==> config.mk <==
export PLATFORM = ihp-sg13g2
export DESIGN_NAME = fifo_rr_controller
export DESIGN_NICKNAME = d
export VERILOG_FILES = /design/src/rtl/fifo_rr_controller.sv
export SDC_FILE = /design/constraint.sdc
export NUM_CORES = 1
export LEC_CHECK = 0
export BUFFER_PORTS_ARGS = -buffer_cell sg13g2_buf_2
export CORE_UTILIZATION = 25
export CTS_BUF_LIST = sg13g2_buf_2
export DETAILED_ROUTE_END_ITERATION = 12
export HOLD_SLACK_MARGIN = 0.03
export PLACE_DENSITY = 0.46
export SYNTH_ARGS = -nofsm -noshare
export SYNTH_HDL_FRONTEND = slang
export SYNTH_SLANG_ARGS = --single-unit
==> constraint.sdc <==
create_clock -name clk -period 1.3 [get_ports clk]
set_input_delay 0.13 -clock clk [delete_from_list [all_inputs] [get_ports clk]]
set_output_delay 0.13 -clock clk [all_outputs]
set_load 0.1 [all_outputs]
==> src/rtl/fifo_rr_controller.sv <==
// Round-robin write arbiter and pop sequencer in front of a single-clock FIFO.
// Occupancy is tracked locally so the FIFO never sees an overflow or an underflow.
module fifo_rr_controller #(
  parameter int N_REQ = 4,
  parameter int WIDTH = 8,
  parameter int DEPTH = 256,
  parameter int LVLW  = 9
) (
  input  logic                   clk,
  input  logic                   reset,
  input  logic [N_REQ-1:0]       req,
  input  logic [N_REQ*WIDTH-1:0] wdata,
  output logic [N_REQ-1:0]       ack,
  input  logic                   pop,
  output logic                   pop_ack,
  output logic [WIDTH-1:0]       rd_data,
  output logic                   rd_valid,
  output logic                   fifo_write_req,
  output logic [WIDTH-1:0]       fifo_write_data,
  output logic                   fifo_read_req,
  input  logic [WIDTH-1:0]       fifo_read_data,
  input  logic                   fifo_full,
  input  logic                   fifo_empty,
  output logic [LVLW-1:0]        level,
  output logic                   err
);

  localparam int GW = (N_REQ > 1) ? $clog2(N_REQ) : 1;
  localparam logic [LVLW-1:0] DEPTH_L = LVLW'(DEPTH);

  logic [GW-1:0]    last_grant;
  logic [GW-1:0]    grant;
  logic             found;
  logic             space;
  logic             wr_acc;
  logic [WIDTH-1:0] slice [N_REQ];
  logic             flags_bad;

  // NOTE: every signal assigned in always_comb gets a default first so no path
  // leaves it unassigned, which would otherwise infer a latch.
  always_comb begin
    grant = '0;
    found = 1'b0;
    for (int k = 1; k <= N_REQ; k++) begin
      logic [GW-1:0] idx;
      idx = GW'((int'(last_grant) + k) % N_REQ);
      if (!found && req[idx]) begin
        found = 1'b1;
        grant = idx;
      end
    end
  end

  always_comb begin
    for (int i = 0; i < N_REQ; i++) begin
      slice[i] = wdata[i*WIDTH +: WIDTH];
    end
  end

  // A pop in this cycle does not free space until level has been updated.
  assign space   = (level < DEPTH_L);
  assign wr_acc  = found && space;
  assign ack     = wr_acc ? (N_REQ'(1) << grant) : '0;
  assign pop_ack = pop && (level != '0);
  assign rd_data = fifo_read_data;

  // Flags are only meaningful against level when no strobe is still in flight.
  assign flags_bad = !fifo_write_req && !fifo_read_req &&
                     ((fifo_empty != (level == '0)) || (fifo_full != (level == DEPTH_L)));

  // NOTE: sequential state uses non-blocking assignments so every register
  // samples the pre-edge values, independent of statement order.
  always_ff @(posedge clk or negedge reset) begin
    if (!reset) begin
      last_grant      <= GW'(N_REQ - 1);
      fifo_write_req  <= 1'b0;
      fifo_write_data <= '0;
      fifo_read_req   <= 1'b0;
      rd_valid        <= 1'b0;
      level           <= '0;
      err             <= 1'b0;
    end else begin
      fifo_write_req <= wr_acc;
      if (wr_acc) begin
        fifo_write_data <= slice[grant];
        last_grant      <= grant;
      end
      fifo_read_req <= pop_ack;
      rd_valid      <= fifo_read_req;
      case ({wr_acc, pop_ack})
        2'b10:   level <= level + 1'b1;
        2'b01:   level <= level - 1'b1;
        default: level <= level;
      endcase
      if (flags_bad) err <= 1'b1;
    end
  end

endmodule

==> ihp-sg13g2_excerpts/config.mk <==
# From ihp-sg13g2/config.mk (excerpt)
# A value set with ?= is a default, which the design's own settings replace.
export DONT_USE_CELLS += \
sg13g2_lgcp_1 \
sg13g2_sighold \
sg13g2_slgcp_1 \
sg13g2_dfrbp_2
export IO_PLACER_V ?= Metal2
export IO_PLACER_H ?= Metal3
export MIN_ROUTING_LAYER    ?= Metal2
export MAX_ROUTING_LAYER    ?= Metal5
==> ihp-sg13g2_excerpts/tech.lef <==
# From ihp-sg13g2/lef/sg13g2_tech.lef (excerpt)
LAYER Metal1
  TYPE ROUTING ;
  DIRECTION HORIZONTAL ;
  PITCH 0.42 ;
  WIDTH 0.16 ;
END Metal1
LAYER Metal2
  TYPE ROUTING ;
  DIRECTION VERTICAL ;
  PITCH 0.48 ;
  WIDTH 0.20 ;
END Metal2
LAYER Metal3
  TYPE ROUTING ;
  DIRECTION HORIZONTAL ;
  PITCH 0.42 ;
  WIDTH 0.20 ;
END Metal3
LAYER Metal4
  TYPE ROUTING ;
  DIRECTION VERTICAL ;
  PITCH 0.48 ;
  WIDTH 0.20 ;
END Metal4
LAYER Metal5
  TYPE ROUTING ;
  DIRECTION HORIZONTAL ;
  PITCH 0.42 ;
  WIDTH 0.20 ;
END Metal5
# From ihp-sg13g2/lef/sg13g2_stdcell.lef (excerpt)
SITE CoreSite
  CLASS CORE ;
  SIZE 0.48 BY 3.78 ;
END CoreSite
==> ihp-sg13g2_excerpts/setRC.tcl <==
# From ihp-sg13g2/setRC.tcl (excerpt)
# kohm/um and pF/um, for estimates until the routed wires are extracted.
set_layer_rc -layer Metal2 -resistance 2.53519E-03 -capacitance 1.69121E-04
set_layer_rc -layer Metal3 -resistance 1.54329E-03 -capacitance 1.82832E-04
set_layer_rc -layer Metal4 -resistance 6.31424E-04 -capacitance 1.66454E-04
set_layer_rc -layer Metal5 -resistance 6.84051E-04 -capacitance 8.57431E-05
set_wire_rc -signal -resistance 2.07259E-03 -capacitance 1.73072E-04
set_wire_rc -clock -resistance 2.48603E-03 -capacitance 1.44812E-04
==> ihp-sg13g2_excerpts/cells.lib <==
/* An excerpt, not the whole library; the values are those that the flow read. It holds, for a
   selection of cell families, the type with the most instances after synthesis. Some cells of the
   worst setup path after layout are included. Delay tables are given for some arcs of that path,
   cut to the rows and columns near its slews and loads. Where several tables fit an arc's edges,
   the slowest sets its delay; tables that set no delay on this path are left out. Further tables
   are examples, with their first few index points only. Everything else is left out. */
/* ihp-sg13g2/lib/sg13g2_stdcell_typ_1p20V_25C.lib */
library (sg13g2_stdcell_typ_1p20V_25C) {
  delay_model : table_lookup;
  capacitive_load_unit (1,pf);
  leakage_power_unit : "1pW";
  time_unit : "1ns";
  voltage_unit : "1V";
  nom_temperature : 25;
  nom_voltage : 1.2;
  operating_conditions (sg13g2_stdcell_typ_1p20V_25C) {
    process : 1;
    temperature : 25;
    voltage : 1.2;
  }
  power_lut_template (POWER_7x7ds1) {
    variable_1 : input_transition_time;
    variable_2 : total_output_net_capacitance;
  }
  lu_table_template (TIMING_DELAY_7x7ds1) {
    variable_1 : input_net_transition;
    variable_2 : total_output_net_capacitance;
  }
  power_lut_template (passive_POWER_7x1ds1) {
    variable_1 : input_transition_time;
  }
  cell (sg13g2_a22oi_1) {
    area : 10.8486;
    cell_leakage_power : 138.865;
    pin (Y) {
      direction : "output";
      function : "!((A1*A2)+(B1*B2))";
      max_capacitance : 0.3;
      timing () {
        related_pin : "B2";
        timing_sense : negative_unate;
        timing_type : combinational;
        when : "(A1 * !A2)";
        cell_rise (TIMING_DELAY_7x7ds1) {
          index_1 ("0.0186, 0.0966");
          index_2 ("0.001, 0.0234");
          values ( \
            "0.0488768, 0.181292", \
            "0.0767183, 0.216653" \
          );
        }
      }
    }
    pin (A1) {
      direction : "input";
      capacitance : 0.00310361;
      rise_capacitance : 0.00308057;
      fall_capacitance : 0.00312665;
    }
    pin (A2) {
      direction : "input";
      capacitance : 0.00309569;
      rise_capacitance : 0.00314706;
      fall_capacitance : 0.00304433;
    }
    pin (B1) {
      direction : "input";
      capacitance : 0.00303787;
      rise_capacitance : 0.00317505;
      fall_capacitance : 0.0029007;
    }
    pin (B2) {
      direction : "input";
      capacitance : 0.00301539;
      rise_capacitance : 0.00307879;
      fall_capacitance : 0.002952;
    }
  }
  cell (sg13g2_buf_16) {
    area : 45.36;
    pin (X) {
      direction : "output";
      function : "A";
      max_capacitance : 4.8;
      timing () {
        related_pin : "A";
        timing_sense : positive_unate;
        timing_type : combinational;
        cell_rise (TIMING_DELAY_7x7ds1) {
          index_1 ("0.0186, 0.0966");
          index_2 ("0.001, 0.3744");
          values ( \
            "0.0559696, 0.129942", \
            "0.09361, 0.168776" \
          );
        }
      }
    }
    pin (A) {
      direction : "input";
      capacitance : 0.0170499;
      rise_capacitance : 0.0173358;
      fall_capacitance : 0.016764;
    }
  }
  cell (sg13g2_dfrbpq_1) {
    area : 48.9888;
    cell_leakage_power : 510.516;
    pin (Q) {
      direction : "output";
      function : "IQ";
      max_capacitance : 0.3;
    }
    pin (CLK) {
      direction : "input";
      capacitance : 0.00276968;
      rise_capacitance : 0.00296935;
      fall_capacitance : 0.00253673;
      internal_power () {
        rise_power (passive_POWER_7x1ds1) {
          index_1 ("0.0186, 0.0966");
          values ( \
            "0.0110468, 0.0106605" \
          );
        }
      }
    }
    pin (D) {
      direction : "input";
      capacitance : 0.00141962;
      rise_capacitance : 0.00140953;
      fall_capacitance : 0.00142972;
    }
    pin (RESET_B) {
      direction : "input";
      capacitance : 0.00508666;
      rise_capacitance : 0.00509659;
      fall_capacitance : 0.00507838;
    }
    ff (IQ,IQN) {
      clear : "RESET_B'";
      clocked_on : "CLK";
      next_state : "D";
    }
  }
  cell (sg13g2_dfrbpq_2) {
    area : 50.8032;
    pin (Q) {
      direction : "output";
      function : "IQ";
      max_capacitance : 0.6;
      timing () {
        related_pin : "CLK";
        timing_sense : non_unate;
        timing_type : rising_edge;
        cell_rise (TIMING_DELAY_7x7ds1) {
          index_1 ("0.0186, 0.0966");
          index_2 ("0.001, 0.0468");
          values ( \
            "0.167479, 0.239245", \
            "0.205028, 0.276785" \
          );
        }
      }
    }
    pin (CLK) {
      direction : "input";
      capacitance : 0.00277906;
      rise_capacitance : 0.00297907;
      fall_capacitance : 0.00254571;
    }
    pin (D) {
      direction : "input";
      capacitance : 0.00142328;
      rise_capacitance : 0.00141333;
      fall_capacitance : 0.00143324;
    }
    pin (RESET_B) {
      direction : "input";
      capacitance : 0.00513072;
      rise_capacitance : 0.00514108;
      fall_capacitance : 0.00512209;
    }
    ff (IQ,IQN) {
      clear : "RESET_B'";
      clocked_on : "CLK";
      next_state : "D";
    }
  }
  cell (sg13g2_inv_1) {
    area : 5.4432;
    cell_leakage_power : 63.0032;
    pin (Y) {
      direction : "output";
      function : "!(A)";
      max_capacitance : 0.3;
    }
    pin (A) {
      direction : "input";
      capacitance : 0.00286745;
      rise_capacitance : 0.0029192;
      fall_capacitance : 0.00281571;
    }
  }
  cell (sg13g2_mux2_1) {
    area : 18.144;
    cell_leakage_power : 246.339;
    pin (X) {
      direction : "output";
      function : "(!S*A0)+(S*A1)";
      max_capacitance : 0.3;
      timing () {
        related_pin : "S";
        timing_sense : negative_unate;
        timing_type : combinational;
        when : "(A0 * !A1)";
        cell_fall (TIMING_DELAY_7x7ds1) {
          index_1 ("0.0186, 0.0966");
          index_2 ("0.001, 0.0234, 0.039");
          values ( \
            "0.138607, 0.204684, 0.240811", \
            "0.171992, 0.237997, 0.274246" \
          );
        }
      }
      internal_power () {
        related_pin : "S";
        rise_power (POWER_7x7ds1) {
          index_1 ("0.0186, 0.0966");
          index_2 ("0.001, 0.0234");
          values ( \
            "0.00907677, 0.00945737", \
            "0.00898543, 0.00934673" \
          );
        }
      }
    }
    pin (A0) {
      direction : "input";
      capacitance : 0.00278055;
      rise_capacitance : 0.00282301;
      fall_capacitance : 0.00273808;
    }
    pin (A1) {
      direction : "input";
      capacitance : 0.00288461;
      rise_capacitance : 0.0029269;
      fall_capacitance : 0.00284232;
    }
    pin (S) {
      direction : "input";
      capacitance : 0.00505031;
      rise_capacitance : 0.00509659;
      fall_capacitance : 0.00500403;
    }
  }
  cell (sg13g2_nor2_2) {
    area : 10.8864;
    pin (Y) {
      direction : "output";
      function : "!(A+B)";
      max_capacitance : 0.3;
      timing () {
        related_pin : "B";
        timing_sense : negative_unate;
        timing_type : combinational;
        cell_rise (TIMING_DELAY_7x7ds1) {
          index_1 ("0.0186, 0.0966");
          index_2 ("0.001, 0.0234");
          values ( \
            "0.0310609, 0.0993172", \
            "0.0515849, 0.133242" \
          );
        }
      }
    }
    pin (A) {
      direction : "input";
      capacitance : 0.00580332;
      rise_capacitance : 0.0057576;
      fall_capacitance : 0.00584904;
    }
    pin (B) {
      direction : "input";
      capacitance : 0.00560432;
      rise_capacitance : 0.00575112;
      fall_capacitance : 0.00545751;
    }
  }
  cell (sg13g2_o21ai_1) {
    area : 9.072;
    cell_leakage_power : 126.64;
    pin (Y) {
      direction : "output";
      function : "!((A1+A2)*B1)";
      max_capacitance : 0.3;
      timing () {
        related_pin : "B1";
        timing_sense : negative_unate;
        timing_type : combinational;
        when : "(!A1 * A2)";
        cell_fall (TIMING_DELAY_7x7ds1) {
          index_1 ("0.0186, 0.0966, 0.174");
          index_2 ("0.001, 0.0234");
          values ( \
            "0.0305325, 0.125421", \
            "0.0513187, 0.164905", \
            "0.0623565, 0.198658" \
          );
        }
      }
    }
    pin (A1) {
      direction : "input";
      capacitance : 0.00337155;
      rise_capacitance : 0.00346418;
      fall_capacitance : 0.00327892;
    }
    pin (A2) {
      direction : "input";
      capacitance : 0.0033406;
      rise_capacitance : 0.00352754;
      fall_capacitance : 0.00315366;
    }
    pin (B1) {
      direction : "input";
      capacitance : 0.00320963;
      rise_capacitance : 0.00329962;
      fall_capacitance : 0.00311964;
    }
  }
}
# == The excerpt's cells in the synthesized netlist ==
# synth_cell_usage
cell_type,count,area_um2
dfrbpq_1,23,1126.7
mux2_1,19,344.7
inv_1,12,65.3
a22oi_1,11,119.3
o21ai_1,11,99.8
nor2_2,1,10.9
types not in the excerpt (24),84,869.1
all cells,161,2635.9

# == Worst setup path after layout, arc by arc ==
# With extracted wires. A load is pins plus wire; the timer also models wire resistance, so a delay can differ from the table's value at that load.
# layout_launch
kind,flip-flop to output port
launch_clock_arrival_ns,0.2127
# layout_path_arcs
cell_type,pins,edge_in_out,input_wire_delay_ns,input_slew_ns,fanout,output_load_pF,arc_delay_ns
dfrbpq_2,CLK -> Q,rise -> rise,0.0000,0.0826,4,0.0288,0.2415
mux2_1,S -> X,rise -> fall,0.0006,0.0695,1,0.0037,0.1683
a22oi_1,B2 -> Y,fall -> rise,0.0000,0.0370,1,0.0059,0.0847
o21ai_1,B1 -> Y,rise -> fall,0.0001,0.0936,4,0.0193,0.1426
buf_2,A -> X,fall -> fall,0.0004,0.1302,2,0.0113,0.1219
buf_1,A -> X,fall -> fall,0.0000,0.0332,1,0.0062,0.0718
nor2_2,B -> Y,fall -> rise,0.0001,0.0290,1,0.0182,0.0876
buf_16,A -> X,rise -> rise,0.0001,0.0918,1,0.1105,0.1114
# layout_path_end
arrival_ns,1.2479
required_time_ns,1.1700
setup_slack_ns,-0.0779

==> summary.md <==
| Metric | Value |
|---|---|
| Final worst setup slack | `-0.0779 ns` |
| Tapcell count | `0` |
| Layout Cells excl Fill | `255` |
| XOR/XNOR Fraction of Synth Area | `0.0385` |
| Pleak | `0.414 uW` |
| Die Ht | `138 um` |
| CTS Sinks | `23` |
| Metal4 WL | `8 um` |
| Sw Ratio | `0.425` |
| Routed len/inst | `26.2 um` |
| Largest net degree at the start of global routing | `9` |
| Drt pass-1 iters | `3` |
| Number of buffer and inverter stages on the critical path | `3` |
| Port Buffers | `66` |
| # rows | `26` |
| WP data required | `1.17 ns` |
| DP Area | `3400 um2` |
| Crit start category | `flip-flop` |
| TritonCTS clock tree | `built` |
| Mean post-synth cell area | `16.4 um2` |
| Final Cell Area | `3790 um2` |
| Outcome | `finished, violations left` |
| Fin Setup TNS | `-0.320 ns` |
| Clock Tree Root | `buf_2` |
| Initial Util | `0.262` |
| Detailed-route wire length | `6.67 mm` |
| NumNets Final | `303` |
| Worst path top cell family by delay | `buffers and inverters` |
| Sequential-to-total area share from yosys stat | `0.427` |
| Mux contribution to synthesized area | `0.131` |
| Initial drt markers | `66` |
| Least-Margin Pin Slew | `0.259 ns` |
| Via-to-Cell Ratio | `5.33` |
| Max-fanout violation count | `0` |
| Crit end category | `output pin` |
| CP max-delay cell | `dfrbpq_2` |
| Critical path class | `reg2out` |
| Slew Viols, Final | `0` |
| Largest family of logic cells by synthesized area | `simple AND/OR/NAND/NOR gates` |
| Sw power | `1460 uW` |
| Ports | `83` |
| First-pass GRT wire length | `9.96 mm` |
| Unrepaired setup endpoints after global routing | `yes` |
| FF+latch count, synth | `23` |
| CTS clock-pin slew for the worst setup and hold paths | `0.08 ns` |
| Metal3 wire len | `2.77 mm` |
| CP max stage delay | `0.24 ns` |
| Power Internal | `1970 uW` |
| Max clock buf depth | `2` |
| Total track usage | `0.0470` |
| Slew HR | `0.897` |
| Final Wtd Congestion | `0.500` |
| Routed vias | `1,358` |
| Power Density | `904 nW/um2` |
| Simple-gate area share of the yosys netlist | `0.211` |
| Clock period minus worst slack | `1.38 ns` |
| Die width | `138 um` |
| Combinational power share | `0.511` |
| Metal2 wire length | `3.89 mm` |
| Largest area contributor in the netlist | `dfrbpq_1` |
| Power share of the clock group | `0.081` |
| Post-synth top flop | `dfrbpq_1` |
| Worst Skew | `0.0120 ns` |
| Crit-path cells | `mux2_1 -> a22oi_1 -> o21ai_1 -> buf_2 -> buf_1 -> nor2_2 -> buf_16` |
| DP HPWL | `5.28 mm` |
| TritonCTS buffer count | `5` |
| Cells after DPL | `228` |
| Peak supply drop | `0.00759 V` |
| Period utilization | `1.06` |
| Post-Syn Instances | `161` |
| Layout cell share with drive strength beyond 1 | `0.439` |
| Die Area | `19,000 um2` |
| Failing checks | `setup timing` |
| Warnings from Yosys | `1` |
| Count leader, synth | `dfrbpq_1` |
| CTS Hold Bufs | `0` |
| Max-cap viol count | `0` |
| Initial antenna violation count | `0` |
| Post-synthesis compound-gate area fraction | `0.114` |
| # DRC | `0` |
| Worst hold margin | `0.141 ns` |
| H-tree depth | `2` |
| Total global routing overflow | `0` |
| Final setup fails | `11` |
| Antenna cells | `0` |
| Endpoints failing hold | `0` |
| Clock latency at the later pin of the worst-skew pair | `0.21 ns` |
| Leading cell types by count after synthesis | `dfrbpq_1 (23), mux2_1 (19), inv_1 (12)` |
| Top cell type's share of synthesized area | `0.427` |
| Syn nets | `210` |
| Core area | `10,000 um2` |
| Top cells by area, synth | `dfrbpq_1 (43%), mux2_1 (13%), a22oi_1 (4.5%)` |
| Synth unique cells | `30` |
| Area Growth Syn to Fin | `43.9%` |
| Final ANT Viol Nets | `0` |
| CP max FO | `4` |
| Power consumption | `3430 uW` |
| Min-Delay Path Class | `in2reg` |
| Critical Path AT | `1.25 ns` |
| Vias in the first global route | `1,499` |
| Syn Std Cell Area | `2640 um2` |
| Seq pwr share | `0.409` |
| Fmax | `726 MHz` |
==> state kept, by name (all words and copies together), names as in the netlist <==
name / count
rd_valid: 1
fifo_read_req: 1
fifo_write_data: 8
last_grant: 2
fifo_write_req: 1
err: 1
level: 9
==> worst paths after layout <==
| path | cells after the start | start | endpoint | slack, ns |
|---|---|---|---|---|
| worst max-delay path | 7 | last_grant[1]$_DFFE_PN1P_ | ack[0] | -0.08 |
| worst min-delay path | 3 | fifo_empty | err$_DFFE_PN0P_ | 0.14 |
| worst max register to register | 11 | last_grant[1]$_DFFE_PN1P_ | fifo_write_data[6]$_DFFE_PN0P_ | -0.02 |
| worst min register to register | 0 | fifo_read_req$_DFF_PN0_ | rd_valid$_DFF_PN0_ | 0.24 |
| max in group asynchronous | 2 | reset | level[4]$_DFFE_PN0P_ | 0.82 |
| min in group asynchronous | 1 | reset | fifo_read_req$_DFF_PN0_ | 0.15 |
==> logic make-up after synthesis <==
kind of cell | after synthesis
simple gates | 56
buf+inv | 26
mux | 19
compound gates | 30
xor+xnor | 7
flops | 23
==> metal layers <==
| metal | track usage | vias up | part of all wire |
|---|---|---|---|
| Metal1 | - | 761 | - |
| Metal5 | 0 | - | 0 |
| Metal4 | 0.000731 | 0 | 0.0012 |
| Metal3 | 0.0721 | 4 | 0.42 |
| Metal2 | 0.121 | 593 | 0.58 |
==> layout make-up <==
type	count	area, um2
clock buffers	7	63.5
flip-flops and latches	23	1140
clock inverters	1	5.44
repair buffers	100	1180
multi-input cells	112	1340
inverters	12	68.9
fillers	670	6250
==> repair_timing <==
action,CTS,global route
hold endpoints to repair,0,0
gates resized for setup,8,17
cloned,0,0
pin swaps,8,7
setup endpoints to repair,5,16
setup buffers,8,11
==> placed cells by master, fill, tap and decap left out, types with 4 or more instances in the layout <==
master and n:
a21oi_1 5, a22oi_1 11, buf_1 22, buf_16 7
buf_2 73, dfrbpq_1 13, dfrbpq_2 10, inv_1 11
mux2_1 19, nand2_1 8, nand3_1 5, nand4_1 4
nor2_1 6, nor3_1 4, o21ai_1 11, xnor2_1 7
==> per-stage QoR <==
step           utilization  setup slack, ns
2_1_floorplan            -          0.00747
3_3_place_gp         0.339           0.0185
3_5_place_dp         0.339           0.0619
4_1_cts              0.353           -0.108
5_1_grt              0.378           -0.201
6_report             0.378          -0.0779
==> power by group through the flow <==
| stage | sequential, uW | combinational (uW) | clock, uW |
|---|---|---|---|
| global placement | 1420 | 1580 | 0 |
| floorplan | 2030 | 604 | 0 |
| finish | 1400 | 1750 | 276 |
| global route | 1430 | 1840 | 316 |
| detailed placement | 1420 | 1580 | 0 |
| CTS | 1400 | 1610 | 285 |
==> worst min-delay path: cells and delay by family <==
kind | cells | cell delay (ns)
buffers and inverters | 1 | 0.06
AND/OR/NAND/NOR | 1 | 0.03
AO/OA/AOI/OAI | 1 | 0.06
(Power assumes the default switching activity.)
